`config.mk`:
```
export PLATFORM = ihp-sg13g2
export DESIGN_NAME = multicycle_control_flat
export DESIGN_NICKNAME = d
export VERILOG_FILES = /design/src/rtl/mips_ctrl_pkg.sv /design/src/rtl/multicycle_control_if.sv /design/src/rtl/mc_output_decode.sv /design/src/rtl/multicycle_control.sv /design/src/flat_wrapper.sv
export SDC_FILE = /design/constraint.sdc
export NUM_CORES = 1
export LEC_CHECK = 0
export ABC_AREA = 1
export BUFFER_PORTS_ARGS = -buffer_cell sg13g2_buf_2
export CAP_MARGIN = 20
export CORE_AREA = 18 18 81 84
export CTS_BUF_LIST = sg13g2_buf_16
export DETAILED_ROUTE_END_ITERATION = 12
export DIE_AREA = 0 0 99 102
export SYNTH_ARGS = -nofsm -noshare
export SYNTH_HDL_FRONTEND = slang
export SYNTH_HIERARCHICAL = 1
export SYNTH_SLANG_ARGS = --single-unit
```
`constraint.sdc`:
```
create_clock -name clk -period 1 [get_ports clk]
set_clock_uncertainty 0.15 [all_clocks]
set_input_delay 0.1 -clock clk [delete_from_list [all_inputs] [get_ports clk]]
set_output_delay 0.1 -clock clk [all_outputs]
set_load 0.005 [all_outputs]
```
`src/rtl/mips_ctrl_pkg.sv`:
```
// Shared definitions for the multicycle MIPS controller: state encodings, opcodes,
// mux-select codes and the decoded control word.
package mips_ctrl_pkg;

  typedef enum logic [3:0] {
    StIdle   = 4'd0,
    StFetch  = 4'd1,
    StDecode = 4'd2,
    StMemAdr = 4'd3,
    StMemRd  = 4'd4,
    StMemWb  = 4'd5,
    StMemWr  = 4'd6,
    StExec   = 4'd7,
    StRwb    = 4'd8,
    StBranch = 4'd9,
    StJump   = 4'd10
  } state_e;

  localparam logic [5:0] OpRtype = 6'b000000;
  localparam logic [5:0] OpLw    = 6'b100011;
  localparam logic [5:0] OpSw    = 6'b101011;
  localparam logic [5:0] OpBeq   = 6'b000100;
  localparam logic [5:0] OpJ     = 6'b000010;

  localparam logic [1:0] AluOpAdd   = 2'b00;
  localparam logic [1:0] AluOpSub   = 2'b01;
  localparam logic [1:0] AluOpFunct = 2'b10;

  localparam logic [1:0] PcSrcAlu    = 2'b00;
  localparam logic [1:0] PcSrcAluOut = 2'b01;
  localparam logic [1:0] PcSrcJump   = 2'b10;

  localparam logic [1:0] SrcBReg      = 2'b00;
  localparam logic [1:0] SrcBFour     = 2'b01;
  localparam logic [1:0] SrcBImm      = 2'b10;
  localparam logic [1:0] SrcBImmShift = 2'b11;

  typedef struct packed {
    logic       pc_write;
    logic       pc_write_cond;
    logic       ior_d;
    logic       mem_read;
    logic       mem_write;
    logic       ir_write;
    logic       mem_to_reg;
    logic       reg_write;
    logic       reg_dst;
    logic       alu_src_a;
    logic [1:0] alu_src_b;
    logic [1:0] alu_op;
    logic [1:0] pc_source;
    logic       instr_done;
  } ctrl_t;

endpackage

```
`src/rtl/multicycle_control_if.sv`:
```
// Controller <-> datapath bundle: opcode and memory handshake in, control word out.
interface multicycle_control_if;
  import mips_ctrl_pkg::*;

  logic [5:0] op;
  logic       mem_ready;
  logic       PCWrite;
  logic       PCWriteCond;
  logic       IorD;
  logic       MemRead;
  logic       MemWrite;
  logic       IRWrite;
  logic       MemtoReg;
  logic       RegWrite;
  logic       RegDst;
  logic       ALUSrcA;
  logic [1:0] ALUSrcB;
  logic [1:0] ALUOp;
  logic [1:0] PCSource;
  logic [3:0] state;
  logic       instr_done;
  logic       illegal_op;

  // Controller side.
  modport master (
    input  op, mem_ready,
    output PCWrite, PCWriteCond, IorD, MemRead, MemWrite, IRWrite,
    output MemtoReg, RegWrite, RegDst, ALUSrcA, ALUSrcB, ALUOp, PCSource,
    output state, instr_done, illegal_op
  );

  // Datapath side.
  modport slave (
    output op, mem_ready,
    input  PCWrite, PCWriteCond, IorD, MemRead, MemWrite, IRWrite,
    input  MemtoReg, RegWrite, RegDst, ALUSrcA, ALUSrcB, ALUOp, PCSource,
    input  state, instr_done, illegal_op
  );
endinterface

```
`src/rtl/mc_output_decode.sv`:
```
// Combinational state + mem_ready -> control word. Opcode-dependent outputs
// (illegal_op) are added by the parent.
module mc_output_decode
  import mips_ctrl_pkg::*;
(
  input  state_e state,
  input  logic   mem_ready,
  output ctrl_t  ctrl
);

  always_comb begin
    ctrl = '0;
    case (state)
      StFetch: begin
        ctrl.mem_read  = 1'b1;
        ctrl.alu_src_b = SrcBFour;
        ctrl.alu_op    = AluOpAdd;
        ctrl.pc_source = PcSrcAlu;
        // PC+4 and IR load only once the fetch read actually returns.
        ctrl.ir_write  = mem_ready;
        ctrl.pc_write  = mem_ready;
      end
      StDecode: begin
        ctrl.alu_src_b = SrcBImmShift;
        ctrl.alu_op    = AluOpAdd;
      end
      StMemAdr: begin
        ctrl.alu_src_a = 1'b1;
        ctrl.alu_src_b = SrcBImm;
        ctrl.alu_op    = AluOpAdd;
      end
      StMemRd: begin
        ctrl.mem_read = 1'b1;
        ctrl.ior_d    = 1'b1;
      end
      StMemWb: begin
        ctrl.mem_to_reg = 1'b1;
        ctrl.reg_write  = 1'b1;
        ctrl.instr_done = 1'b1;
      end
      StMemWr: begin
        ctrl.mem_write  = 1'b1;
        ctrl.ior_d      = 1'b1;
        ctrl.instr_done = mem_ready;
      end
      StExec: begin
        ctrl.alu_src_a = 1'b1;
        ctrl.alu_src_b = SrcBReg;
        ctrl.alu_op    = AluOpFunct;
      end
      StRwb: begin
        ctrl.reg_dst    = 1'b1;
        ctrl.reg_write  = 1'b1;
        ctrl.instr_done = 1'b1;
      end
      StBranch: begin
        ctrl.alu_src_a     = 1'b1;
        ctrl.alu_src_b     = SrcBReg;
        ctrl.alu_op        = AluOpSub;
        ctrl.pc_write_cond = 1'b1;
        ctrl.pc_source     = PcSrcAluOut;
        ctrl.instr_done    = 1'b1;
      end
      StJump: begin
        ctrl.pc_write   = 1'b1;
        ctrl.pc_source  = PcSrcJump;
        ctrl.instr_done = 1'b1;
      end
      default: ctrl = '0;
    endcase
  end

endmodule

```
`src/rtl/multicycle_control.sv`:
```
// Multicycle MIPS main controller: state register, opcode hold register and
// next-state logic; the control word comes from mc_output_decode.
module multicycle_control
  import mips_ctrl_pkg::*;
#(
  parameter bit SUPPORT_JUMP = 1'b1
) (
  input  logic                 clk,
  input  logic                 rst_n,
  multicycle_control_if.master bus
);

  state_e     state_q, state_d;
  logic [5:0] op_q;
  logic       illegal;
  ctrl_t      ctrl;

  always_ff @(posedge clk or negedge rst_n) begin
    if (!rst_n) begin
      state_q <= StIdle;
      op_q    <= '0;
    end else begin
      state_q <= state_d;
      // The instruction register may change after DECODE; MEMADR needs the original op.
      if (state_q == StDecode) op_q <= bus.op;
    end
  end

  always_comb begin
    state_d = state_q;
    illegal = 1'b0;
    case (state_q)
      StIdle:   state_d = StFetch;
      StFetch:  if (bus.mem_ready) state_d = StDecode;
      StDecode: begin
        case (bus.op)
          OpRtype:     state_d = StExec;
          OpLw, OpSw:  state_d = StMemAdr;
          OpBeq:       state_d = StBranch;
          OpJ: begin
            if (SUPPORT_JUMP) begin
              state_d = StJump;
            end else begin
              illegal = 1'b1;
              state_d = StFetch;
            end
          end
          default: begin
            illegal = 1'b1;
            state_d = StFetch;
          end
        endcase
      end
      StMemAdr: begin
        if (op_q == OpLw)      state_d = StMemRd;
        else if (op_q == OpSw) state_d = StMemWr;
        else                   state_d = StIdle;
      end
      StMemRd:  if (bus.mem_ready) state_d = StMemWb;
      StMemWb:  state_d = StFetch;
      StMemWr:  if (bus.mem_ready) state_d = StFetch;
      StExec:   state_d = StRwb;
      StRwb:    state_d = StFetch;
      StBranch: state_d = StFetch;
      StJump:   state_d = StFetch;
      default:  state_d = StIdle;
    endcase
  end

  mc_output_decode u_output_decode (
    .state     (state_q),
    .mem_ready (bus.mem_ready),
    .ctrl      (ctrl)
  );

  assign bus.PCWrite     = ctrl.pc_write;
  assign bus.PCWriteCond = ctrl.pc_write_cond;
  assign bus.IorD        = ctrl.ior_d;
  assign bus.MemRead     = ctrl.mem_read;
  assign bus.MemWrite    = ctrl.mem_write;
  assign bus.IRWrite     = ctrl.ir_write;
  assign bus.MemtoReg    = ctrl.mem_to_reg;
  assign bus.RegWrite    = ctrl.reg_write;
  assign bus.RegDst      = ctrl.reg_dst;
  assign bus.ALUSrcA     = ctrl.alu_src_a;
  assign bus.ALUSrcB     = ctrl.alu_src_b;
  assign bus.ALUOp       = ctrl.alu_op;
  assign bus.PCSource    = ctrl.pc_source;
  assign bus.state       = state_q;
  assign bus.instr_done  = ctrl.instr_done | illegal;
  assign bus.illegal_op  = illegal;

endmodule

```
`src/flat_wrapper.sv`:
```
// flat-port wrapper written by rule: the top's interface ports become plain ports
module multicycle_control_flat import mips_ctrl_pkg::*;
#(
  parameter bit SUPPORT_JUMP = 1'b1
)
  (clk, rst_n, bus_op, bus_mem_ready, bus_PCWrite, bus_PCWriteCond, bus_IorD, bus_MemRead, bus_MemWrite, bus_IRWrite, bus_MemtoReg, bus_RegWrite, bus_RegDst, bus_ALUSrcA, bus_ALUSrcB, bus_ALUOp, bus_PCSource, bus_state, bus_instr_done, bus_illegal_op);
  multicycle_control_if bus_i ();
  input  logic clk;
  input  logic rst_n;
  input wire logic [$bits(bus_i.op)-1:0] bus_op;
  input wire logic [$bits(bus_i.mem_ready)-1:0] bus_mem_ready;
  output wire logic [$bits(bus_i.PCWrite)-1:0] bus_PCWrite;
  output wire logic [$bits(bus_i.PCWriteCond)-1:0] bus_PCWriteCond;
  output wire logic [$bits(bus_i.IorD)-1:0] bus_IorD;
  output wire logic [$bits(bus_i.MemRead)-1:0] bus_MemRead;
  output wire logic [$bits(bus_i.MemWrite)-1:0] bus_MemWrite;
  output wire logic [$bits(bus_i.IRWrite)-1:0] bus_IRWrite;
  output wire logic [$bits(bus_i.MemtoReg)-1:0] bus_MemtoReg;
  output wire logic [$bits(bus_i.RegWrite)-1:0] bus_RegWrite;
  output wire logic [$bits(bus_i.RegDst)-1:0] bus_RegDst;
  output wire logic [$bits(bus_i.ALUSrcA)-1:0] bus_ALUSrcA;
  output wire logic [$bits(bus_i.ALUSrcB)-1:0] bus_ALUSrcB;
  output wire logic [$bits(bus_i.ALUOp)-1:0] bus_ALUOp;
  output wire logic [$bits(bus_i.PCSource)-1:0] bus_PCSource;
  output wire logic [$bits(bus_i.state)-1:0] bus_state;
  output wire logic [$bits(bus_i.instr_done)-1:0] bus_instr_done;
  output wire logic [$bits(bus_i.illegal_op)-1:0] bus_illegal_op;
  assign bus_i.op = bus_op;
  assign bus_i.mem_ready = bus_mem_ready;
  assign bus_PCWrite = bus_i.PCWrite;
  assign bus_PCWriteCond = bus_i.PCWriteCond;
  assign bus_IorD = bus_i.IorD;
  assign bus_MemRead = bus_i.MemRead;
  assign bus_MemWrite = bus_i.MemWrite;
  assign bus_IRWrite = bus_i.IRWrite;
  assign bus_MemtoReg = bus_i.MemtoReg;
  assign bus_RegWrite = bus_i.RegWrite;
  assign bus_RegDst = bus_i.RegDst;
  assign bus_ALUSrcA = bus_i.ALUSrcA;
  assign bus_ALUSrcB = bus_i.ALUSrcB;
  assign bus_ALUOp = bus_i.ALUOp;
  assign bus_PCSource = bus_i.PCSource;
  assign bus_state = bus_i.state;
  assign bus_instr_done = bus_i.instr_done;
  assign bus_illegal_op = bus_i.illegal_op;
  multicycle_control #(.SUPPORT_JUMP(SUPPORT_JUMP)) u_core (.clk(clk), .rst_n(rst_n), .bus(bus_i));
endmodule
```
Word-level counts from Yosys, hierarchy flattened --
Cells that the tools add are included. Widths: inputs -> output; s select.
Storage, ports and cells: register bits after elaboration 10, output and inout bits 22, logic and storage cells 55
Operators by class: eq/ne operators 19, muxes and demuxes 22, bitwise gates (word level) 1, reduce and logical (&&, ||, !) cells 11
Operators by type and width (count):
- $pmux 4 s7 | 1
- $eq 6x6->1 const B | 4
- $pmux 4 s5 | 1
- $eq 4x3->1 const B | 4
- $mux 4 | 4
- $pmux 4 s4 | 1
- $eq 4x4->1 const B | 3
- $mux 1 | 11
- $reduce_or 5->1 | 2
- $eq 4x2->1 const B | 2
- $reduce_or 2->1 | 4
- $eq 6x2->1 const B | 1
- $eq 6x3->1 const B | 1
- $logic_not 6->1 | 1
- $ne 2x2->1 const B | 3
- $eq 4x1->1 const B | 1
- $logic_not 4->1 | 1
- $pmux 1 s2 | 2
- $pmux 2 s2 | 1
- $reduce_or 4->1 | 1
- $mux 3 | 1
- $reduce_and 3->1 | 1
- $reduce_or 3->1 | 1
- $or 1x1->1 | 1

Logic depth before layout (Yosys ltp) --
Gate-level depths: netlist of the first run.
depth after elaboration 5, mapped depth 7

By module --
The synthesis of the first run kept the hierarchy.
By module, submodules not included:
- multicycle_control | times used 1, cells an instance 83, area each 1108.6 µm²
- mc_output_decode | times used 1, cells an instance 40, area each 353.8 µm²

Worst setup path before layout of the first run --
OpenSTA, ideal clock, no wires.
path type register -> register, start register u_core.state_q[3], in the netlist u_core/bus.state[3], end register u_core.op_q[0], setup time 0.122 ns, arrival 0.813 ns, required time 0.728 ns, slack -0.085 ns, cell stages (with the launch flop) 6, path buffers 1, clock period less this slack 1.085 ns, cell sequence dfrbpq_1 -> nor2_2 -> nand2_2 -> nor2_2 -> buf_8 -> mux2_1
Between the ends: word-level cells in the longest chain between the ends 1
Ends and longest elaborated chain:
- start, declared | line multicycle_control.sv:13 | state_e state_q, state_d;
- start signal, assigned | line multicycle_control.sv:20 | state_q <= StIdle;
- start signal, assigned | line multicycle_control.sv:23 | state_q <= state_d;
- $eq 4x2->1 | line multicycle_control.sv:25 | if (state_q == StDecode) op_q <= bus.op;
- end signal, assigned | line multicycle_control.sv:25
- end, declared | line multicycle_control.sv:14 | logic [5:0] op_q;
No other way between the ends. A chain may end at the register's enable or synchronous reset.

==> run_results.csv, run 1 <==
group,metric,value,unit
global_routing,grt.total_usage,5.34,%
hold_path,whs_endpoint,"u_core/op_q[2]",
global_routing,grt_pass1_vias,956,
finish,area.sequential,497,um2
worst_setup_path,r2r_slack,-0.08,ns
timing,maxSlewHeadroom,93.7,%
synth,syn_area_per_cell,11.9,um2
detailed_routing,firstDrtPassIters,4,
global_routing,antenna_found_initial,0,
placement,detailedPlacementHpwl,3030,um
synth,synthFlopType,"dfrbpq_1",
floorplanning,die_h,102,um
hold_path,hold_path_depth,3,
floorplanning,dieArea,10100,um2
placement,preCtsSetupSlack,-0.0938,ns
timing,period_share,110,%
clocking,clock_path_buffers,2,
timing,report.final.slew_viol_count,0,
timing,worstMarginPinSlew,0.158,ns
worst_setup_path,start_kind,"flop",
timing,rsz0062_at_grt,"yes",
floorplanning,ios,31,
finish,antenna_cells,0,
synth,seq_area_frac_synth,33.5,%
detailed_routing,drt_iter0_drc,92,
power,ir_drop,28500,uV
floorplanning,start_util,36.5,%
synth,synth_top_area_share,33.5,%
timing,worst_slack,-0.0962,ns
synth,yosysMostFrequentCell,"nand2_1",
finish,fin_nets,212,
worst_setup_path,r2r-start,"u_core/bus.state[2]",
synth,netlist_area,1460,um2
power,power.density,1210,nW/um2
synth,syn_inst,123,
global_routing,metal3_usage,7.54,%
detailed_routing,drtAntennaViolNets,0,
global_routing,top_usage_layer,"Metal2",
timing,setup_violations,25,
timing,hold_viol,0,
detailed_routing,wl,4190,um
worst_setup_path,worst_ep_arrival_time,0.85,ns
power,power_leakage,117,nW
worst_setup_path,rr_worst_depth,8,
worst_setup_path,crit_type,"flop to output pin",
detailed_routing,viasPerCell,5.34,
global_routing,grt_use_metal2,14.5,%
clocking,cts_max_level,1,
floorplanning,nWellTaps,0,
synth,synth_top_cells_by_area,"dfrbpq_1, nand2_1, nor2_1",
finish,num-fill-cells,224,
hold_path,min_from,"bus_op[2]",
synth,yosysWarnings,5,
power,design_power_total,3.02,mW
outcome,outcome,"finished with violations",
global_routing,grt_pass1_wl,6030,um
clocking,cts-root-buf,"buf_16",
placement,gp_congestion,0.500,
clocking,insertion_delay,0.12,ns
floorplanning,core-area,4010,um2
clocking,cts.sinks,10,
global_routing,metal4_usage,0,%
synth,synth_common_cells,"nand2_1, nor2_1, inv_1, dfrbpq_1, nor2_2",
timing,finalCriticalPeriod,1.10,ns
clocking,numCtsBuffers,3,
synth,ys_types,22,
clocking,clk_pin_slew,0.02,ns
global_routing,grt_max_degree,9,
detailed_routing,via_count,1078,
hold_path,hold_path_class,"primary input to flop",
detailed_routing,drc,0,
clocking,cts_tree,"done",
run,drv_cap,0,
placement,io_buffers,30,
worst_setup_path,end_kind,"output pin",
finish,multi_input_area,898,um2
synth,mappedNetlistNets,132,
floorplanning,fp-row-count,17,
timing,drv_fanout,0,
worst_setup_path,critPathRequiredTime,0.75,ns
synth,ys_ff_latch,10,
outcome,violations,"negative setup slack",
synth,synth_area_leader_cell,"dfrbpq_1",
floorplanning,die_width,99,um
detailed_routing,wl_per_cell,20.7,um
finish,drive_gt1_share,47.0,%
timing,fmax,0.912,GHz
worst_setup_path,timing.rr.end,"u_core/bus.state[1]",
finish,areaGrowthSynthToFinish,70.2,%
worst_setup_path,cp_max_fo,4,
global_routing,grt_overflow,0,
cell families (layout without fill, tap and decap cells):
logic type / Yosys count / count (layout) / synth area share (%)
buffers and inverters: 20 / 99 / 10.9
AOI/OAI and AO/OA: 11 / 11 / 6.82
muxes: 2 / 2 / 2.61
and+or+nand+nor: 80 / 80 / 46.2
DFF: 10 / 10 / 33.5
metal layers:
metal / wire length, um / up-vias / share of wire (%)
Metal5: 0 / - / 0
Metal2: 2450 / 495 / 58
Metal4: 228 / 0 / 5.4
Metal1: - / 551 / -
Metal3: 1510 / 32 / 36
through the flow:
| step | hold WS, ns | area (um2) | cells | TNS, ns | utilization [%] |
|---|---|---|---|---|---|
| 2_1_floorplan | 0.0470 | 1470 | 123 | -0.0358 | - |
| 5_1_grt | 0.0375 | 2490 | 202 | -2.60 | 62.1 |
| 3_5_place_dp | 0.146 | 1870 | 172 | -0.421 | 46.7 |
| 6_report | 0.0259 | 2490 | 202 | -1.22 | 62.1 |
| 4_1_cts | 0.0172 | 2260 | 188 | -0.881 | 56.3 |
| 3_3_place_gp | 0.143 | 1870 | 172 | -0.123 | 46.7 |
state kept, by name, indices dropped and copies added, names as in the netlist:
name              count
u_core/bus.state      4
u_core/op_q           6
placed cells by master, fill, tap and decap left out:
cell type,n
a21oi_1,2
a21oi_2,3
and2_1,2
buf_1,29
buf_16,3
buf_2,37
buf_4,1
buf_8,11
dfrbpq_1,6
dfrbpq_2,4
inv_1,12
inv_2,2
inv_4,2
inv_8,2
mux2_1,1
mux2_2,1
nand2_1,18
nand2_2,11
nand2b_1,3
nand3_1,6
nand4_1,2
nor2_1,15
nor2_2,15
nor2b_1,3
nor3_1,1
nor3_2,2
nor4_2,1
o21ai_1,6
or2_1,1
cell type report:
| type | instances | share of cell area (%) |
|---|---|---|
| multi-input combinational | 93 | 36.1 |
| timing repair buffer | 78 | 32.9 |
| sequential | 10 | 20.0 |
| clock buffer | 3 | 5.47 |
| inverter | 17 | 5.32 |
| clock inverter | 1 | 0.219 |
how the worst max path moves through the flow:
stage | start | end | cells past startpoint
global route | u_core/bus.state[1] | bus_instr_done | 8
floorplan | u_core/bus.state[3] | u_core/op_q[0] | 5
CTS | u_core/bus.state[1] | bus_instr_done | 8
finish | u_core/bus.state[2] | bus_instr_done | 8
detailed placement | u_core/bus.state[1] | u_core/bus.state[1] | 6
global placement | u_core/bus.state[1] | u_core/bus.state[1] | 6
report_power, final:
part / total [mW] / switching, mW / internal [mW]
logic: 1.58 / 0.733 / 0.844
registers: 0.874 / 0.0894 / 0.785
clock network: 0.568 / 0.129 / 0.439
repair_timing:
item | CTS | global route
endpoints found under the hold margin | 0 | 0
pin swaps | 6 | 15
hold buffers | 0 | 0
setup buffers | 12 | 16
setup endpoints to repair | 26 | 28
resized for setup | 27 | 22
worst max-delay path, stage by stage (launching register included):
cell      delay [ns]
dfrbpq_2        0.21
buf_8           0.10
inv_8           0.02
nor2_1          0.08
nand3_1         0.10
nand2_1         0.06
inv_1           0.03
o21ai_1         0.04
buf_2           0.09
(Power assumes the default switching activity.)
==> run 2: changes to the inputs <==
Settings changed: SETUP_SLACK_MARGIN set to 0.02.
==> run 2 against run 1 <==
Effect of this change: the run still ends with negative setup slack unresolved; global-route usage rose by 0.21 points; flip-flop and latch count is the same; routed wire length is 0.17% lower; fmax down 1.2%; total power is 1.3% lower; clock power hardly changed; utilization down 2.2 points; die area is the same; combinational power shrank 3%; critical path type unchanged; largest cell class unchanged; largest power group unchanged.
==> run_results.csv, run 2 (same netlist as run 1, synthesis figures left out) <==
group,metric,value,unit
floorplanning,nWellTaps,0,
finish,final_cell_area,2400,um2
floorplanning,ios,31,
floorplanning,dieArea,10100,um2
placement,placed_area,1870,um2
detailed_routing,drc,0,
finish,most-common-layout-cells,"buf_2, buf_1, nand2_1",
clocking,insertion_delay,0.12,ns
worst_setup_path,crit_type,"flop to output pin",
placement,gp_congestion,0.500,
detailed_routing,dr_wl_metal3,1480,um
worst_setup_path,slowest_stage,"dfrbpq_2",
timing,worstMarginPinSlew,0.195,ns
timing,hold_viol,0,
worst_setup_path,crit_chain,"buf_8 -> buf_1 -> nor2_2 -> nand2_2 -> buf_1 -> nor2_2 -> buf_2",
timing,rsz0062_at_grt,"yes",
clocking,ctsHoldBuffers,0,
global_routing,grt_max_degree,9,
detailed_routing,via_count,1060,
clocking,numCtsBuffers,3,
power,comb_power_share,51.7,%
placement,preCtsSetupSlack,-0.0938,ns
floorplanning,die_width,99,um
power,switching_share,31.3,%
finish,fin_nets,208,
worst_setup_path,start_kind,"flop",
worst_setup_path,end_kind,"output pin",
power,seqPwrFrac,29.3,%
floorplanning,fp-row-count,17,
outcome,outcome,"finished with violations",
hold_path,hold_path_class,"primary input to flop",
power,design_power_total,2.98,mW
finish,final_common_cell,"buf_2",
timing,setup_violations,24,
global_routing,grt.total_usage,5.55,%
timing,worst_slack,-0.109,ns
detailed_routing,viasPerCell,5.35,
floorplanning,start_util,36.5,%
placement,io_buffers,30,
global_routing,grt_overflow,0,
clocking,clock_path_buffers,2,
timing,drv_fanout,0,
power,clockPowerShare,19.0,%
finish,fin_util,59.9,%
detailed_routing,firstDrtPassIters,4,
global_routing,antenna_found_initial,0,
worst_setup_path,critPathRequiredTime,0.75,ns
power,power.internal,2.05,mW
timing,maxSlewHeadroom,92.2,%
placement,placed_cells,172,
worst_setup_path,max_stage_delay,0.20,ns
finish,drive_gt1_share,43.4,%
clocking,cts_max_level,1,
finish,areaGrowthSynthToFinish,64.1,%
clocking,cts.sinks,10,
global_routing,grt_pass1_vias,968,
clocking,cts-root-buf,"buf_16",
worst_setup_path,cp_max_fo,4,
worst_setup_path,r2r_slack,-0.08,ns
power,p_sw,932,uW
floorplanning,core-area,4010,um2
finish,layout.cells.non_filler,198,
detailed_routing,drt_iter0_drc,81,
outcome,violations,"negative setup slack",
timing,report.final.slew_viol_count,0,
placement,detailedPlacementHpwl,3030,um
timing,period_share,111,%
detailed_routing,wl_metal4,75,um
worst_setup_path,cpLargestDelayFamily,"buffers and inverters",
timing,finalCriticalPeriod,1.11,ns
global_routing,grt_pass1_wl,6200,um
worst_setup_path,crit_buf_inv,4,
detailed_routing,wl,4180,um
run,drv_cap,0,
power,power.density,1240,nW/um2
clocking,clk_pin_slew,0.02,ns
timing,fmax,0.901,GHz
power,ir_drop,16600,uV
detailed_routing,drtAntennaViolNets,0,
worst_setup_path,worst_ep_arrival_time,0.86,ns
finish,top_register,"u_core/op_q",
clocking,cts_tree,"done",
power,power_leakage,118,nW
finish,antenna_cells,0,
detailed_routing,wl_per_cell,21.1,um
detailed_routing,wl_metal2,2630,um
finish,largest_register_ffs,6,
floorplanning,die_h,102,um
run 2: power groups by stage:
stage	sequential [mW]	combinational (mW)	clock, mW
floorplan	0.901	0.560	0
CTS	0.873	1.34	0.571
detailed placement	0.868	1.04	0
global route	0.886	1.68	0.588
finish	0.872	1.54	0.566
global placement	0.862	1.01	0
run 2: routing by layer:
| metal | vias up | part of all wire (%) | global-route usage [%] |
|---|---|---|---|
| Metal1 | 544 | - | - |
| Metal4 | 0 | 1.8 | 0 |
| Metal3 | 24 | 35 | 7.51 |
| Metal2 | 492 | 63 | 15.5 |
| Metal5 | - | 0 | 0 |
run 2: area by class of cell:
cell class,count,area (um2)
clock buffer,3,136
clock inverter,1,5.44
fill,241,1610
inverter,17,131
multi-input combinational,93,864
sequential,10,497
timing repair buffer,74,767
run 2: path summary, 6_finish.rpt:
path,from,endpoint,cells past startpoint
min in group asynchronous,rst_n,u_core/op_q[3],1
max in group asynchronous,rst_n,u_core/bus.state[1],2
hold / removal,bus_op[2],u_core/op_q[2],3
setup reg to reg,u_core/bus.state[2],u_core/bus.state[1],6
hold reg to reg,u_core/op_q[2],u_core/op_q[2],2
setup / recovery,u_core/bus.state[3],bus_IRWrite,7
run 2: worst reg2reg max path, stage by stage, from the launching register on:
cell	delay [ns]
dfrbpq_2	0.20
buf_1	0.10
nor3_2	0.14
nand4_1	0.18
nand2_1	0.06
nor2b_1	0.04
nor2b_1	0.08
run 2: timing repair:
action | in CTS | in global routing
hold endpoints to repair | 0 | 0
gates resized for setup | 28 | 12
endpoints found under the setup margin | 27 | 28
pin swaps | 7 | 17
setup buffers | 13 | 11
run 2: per-stage QoR:
stage / hold WS (ns) / TNS (ns)
6_report: 0.0245 / -1.32
3_3_place_gp: 0.143 / -0.123
2_1_floorplan: 0.0470 / -0.0358
3_5_place_dp: 0.146 / -0.421
4_1_cts: 0.0172 / -0.865
5_1_grt: 0.0373 / -2.61
==> run 3: changes to the inputs <==
==> constraint.sdc (replaced) <==
create_clock -name clk -period 1 [get_ports clk]
set_clock_uncertainty 0.15 [all_clocks]
set_input_delay 0.2 -clock clk [delete_from_list [all_inputs] [get_ports clk]]
set_output_delay 0.2 -clock clk [all_outputs]
set_load 0.005 [all_outputs]
==> run 3 against run 2 <==
Effect of this change: the flow still finishes with violations (negative setup slack); first-iteration DRC count is 1.2% higher; flip-flop and latch count stayed put; count of clock-buffer cells in the layout stayed put; combinational power hardly changed; final cell count is 8.6% higher; non-clock buffer count is 17 higher; highest routed layer unchanged.
==> run_results.csv, run 3 (same netlist as run 1, synthesis figures left out) <==
group,metric,value,unit
outcome,outcome,"finished with violations",
outcome,violations,"negative setup slack",
finish,areaGrowthSynthToFinish,75.6,%
finish,final_common_cell,"buf_1",
floorplanning,fp-row-count,17,
clocking,numCtsBuffers,3,
worst_setup_path,cpLargestDelayFamily,"buffers and inverters",
worst_setup_path,slowest_stage,"dfrbpq_2",
power,ir_drop,10600,uV
clocking,cts.sinks,10,
detailed_routing,firstDrtPassIters,4,
floorplanning,ios,31,
timing,fmax,0.867,GHz
worst_setup_path,r2r-start,"u_core/bus.state[1]",
timing,report.final.slew_viol_count,0,
placement,detailedPlacementHpwl,3020,um
timing,worst_slack,-0.153,ns
worst_setup_path,critPathRequiredTime,0.65,ns
worst_setup_path,cp-endpoint,"bus_ALUSrcA",
finish,fin_nets,225,
detailed_routing,viasPerCell,5.05,
timing,worstMarginPinSlew,0.167,ns
worst_setup_path,timing.rr.end,"u_core/bus.state[0]",
worst_setup_path,cp_max_fo,5,
clocking,insertion_delay,0.12,ns
placement,preCtsSetupSlack,-0.184,ns
clocking,cts-root-buf,"buf_16",
worst_setup_path,crit_buf_inv,4,
floorplanning,start_util,36.5,%
timing,drv_fanout,0,
detailed_routing,wl_metal4,129,um
power,power.density,1160,nW/um2
global_routing,grt_pass1_vias,1082,
global_routing,grt_pass1_wl,6420,um
run,drv_cap,0,
worst_setup_path,max_stage_delay,0.21,ns
finish,largest_register_ffs,6,
detailed_routing,drtAntennaViolNets,0,
detailed_routing,dr_wl_metal3,1440,um
global_routing,grt_max_degree,9,
floorplanning,die_h,102,um
clocking,clk_pin_slew,0.02,ns
detailed_routing,drc,0,
worst_setup_path,worst_ep_arrival_time,0.80,ns
worst_setup_path,crit_type,"flop to output pin",
finish,drive_gt1_share,47.0,%
worst_setup_path,r2r_slack,-0.12,ns
timing,rsz0062_at_grt,"yes",
global_routing,antenna_found_initial,0,
worst_setup_path,start_kind,"flop",
placement,io_buffers,30,
detailed_routing,drt_iter0_drc,82,
clocking,clock_path_buffers,2,
power,power_leakage,112,nW
timing,hold_viol,0,
worst_setup_path,crit_chain,"buf_8 -> inv_4 -> nand2_2 -> buf_2 -> o21ai_1 -> buf_2",
finish,top_register,"u_core/op_q",
clocking,ctsHoldBuffers,0,
global_routing,grt_overflow,0,
timing,finalCriticalPeriod,1.15,ns
worst_setup_path,timing.critical_path.from,"u_core/bus.state[2]",
finish,antenna_cells,0,
clocking,cts_max_level,1,
timing,period_share,115,%
finish,most-common-layout-cells,"buf_1, buf_2, nor2_2",
floorplanning,die_width,99,um
worst_setup_path,end_kind,"output pin",
worst_setup_path,critical_path_depth,6,
detailed_routing,via_count,1085,
worst_setup_path,rr_worst_depth,8,
global_routing,grt.total_usage,5.61,%
floorplanning,core-area,4010,um2
finish,fin_util,64.0,%
floorplanning,dieArea,10100,um2
timing,setup_violations,27,
hold_path,hold_path_class,"flop to flop",
worst_setup_path,cp_common_cell,"buf_2",
floorplanning,nWellTaps,0,
timing,maxSlewHeadroom,93.3,%
detailed_routing,wl_metal2,2530,um
detailed_routing,wl_per_cell,19.1,um
placement,gp_congestion,0.501,
detailed_routing,wl,4100,um
clocking,cts_tree,"done",
## run 3: changes by cell type in the layout (fill, tap and decap cells not counted), sizes merged
cell,delta
buf,+17
## run 3: how the worst min path moves through the flow
stage,start,to,slack [ns],cells after the start
2_1_floorplan,u_core/op_q[2],u_core/op_q[2],0.13,2
3_3_place_gp,u_core/op_q[2],u_core/op_q[2],0.14,2
3_5_place_dp,u_core/op_q[2],u_core/op_q[2],0.14,2
4_1_cts,u_core/op_q[4],u_core/op_q[4],0.15,2
5_1_grt,u_core/op_q[2],u_core/op_q[2],0.16,2
6_report,u_core/op_q[2],u_core/op_q[2],0.15,2
## run 3: worst min-delay path, cell delays in order, from the launching register on
cell,delay (ns)
dfrbpq_1,0.16
inv_1,0.04
o21ai_1,0.06
## run 3: final cells by class
cell class	instances	area [um2]
clock buffers	3	136
inverters	17	125
fillers	220	1440
repair buffers	91	880
clock inverters	1	5.44
multi-input cells	93	924
flip-flops and latches	10	497
## run 3: timing repair
item / in CTS / in global routing
pin swaps: 10 / 13
gates resized for setup: 31 / 20
endpoints found under the setup margin: 27 / 28
setup buffers: 11 / 6
## run 3: per-stage QoR
stage / hold slack [ns] / total power [mW] / instances / setup TNS [ns] / instance area [um2]
after floorplan: 0.129 / 1.46 / 123 / -0.0555 / 1470
after global placement: 0.140 / 1.95 / 196 / -0.786 / 2070
after detailed placement: 0.143 / 1.99 / 196 / -1.09 / 2070
after CTS: 0.148 / 2.80 / 211 / -2.49 / 2440
after global routing: 0.165 / 3.18 / 215 / -4.33 / 2570
final: 0.149 / 2.99 / 215 / -2.64 / 2570
## run 3: power by group
part	internal, mW	switching, mW
sequential	0.785	0.0931
clock	0.439	0.121
combinational	0.825	0.723
total	2.05	0.937
## run 3: metal layers
metal   up-vias  part of all wire, %  track usage [%]
Metal1      578                    -                -
Metal2      481                   62             15.0
Metal3       26                   35             8.10
Metal4        0                  3.1                0
Metal5        -                    0                0
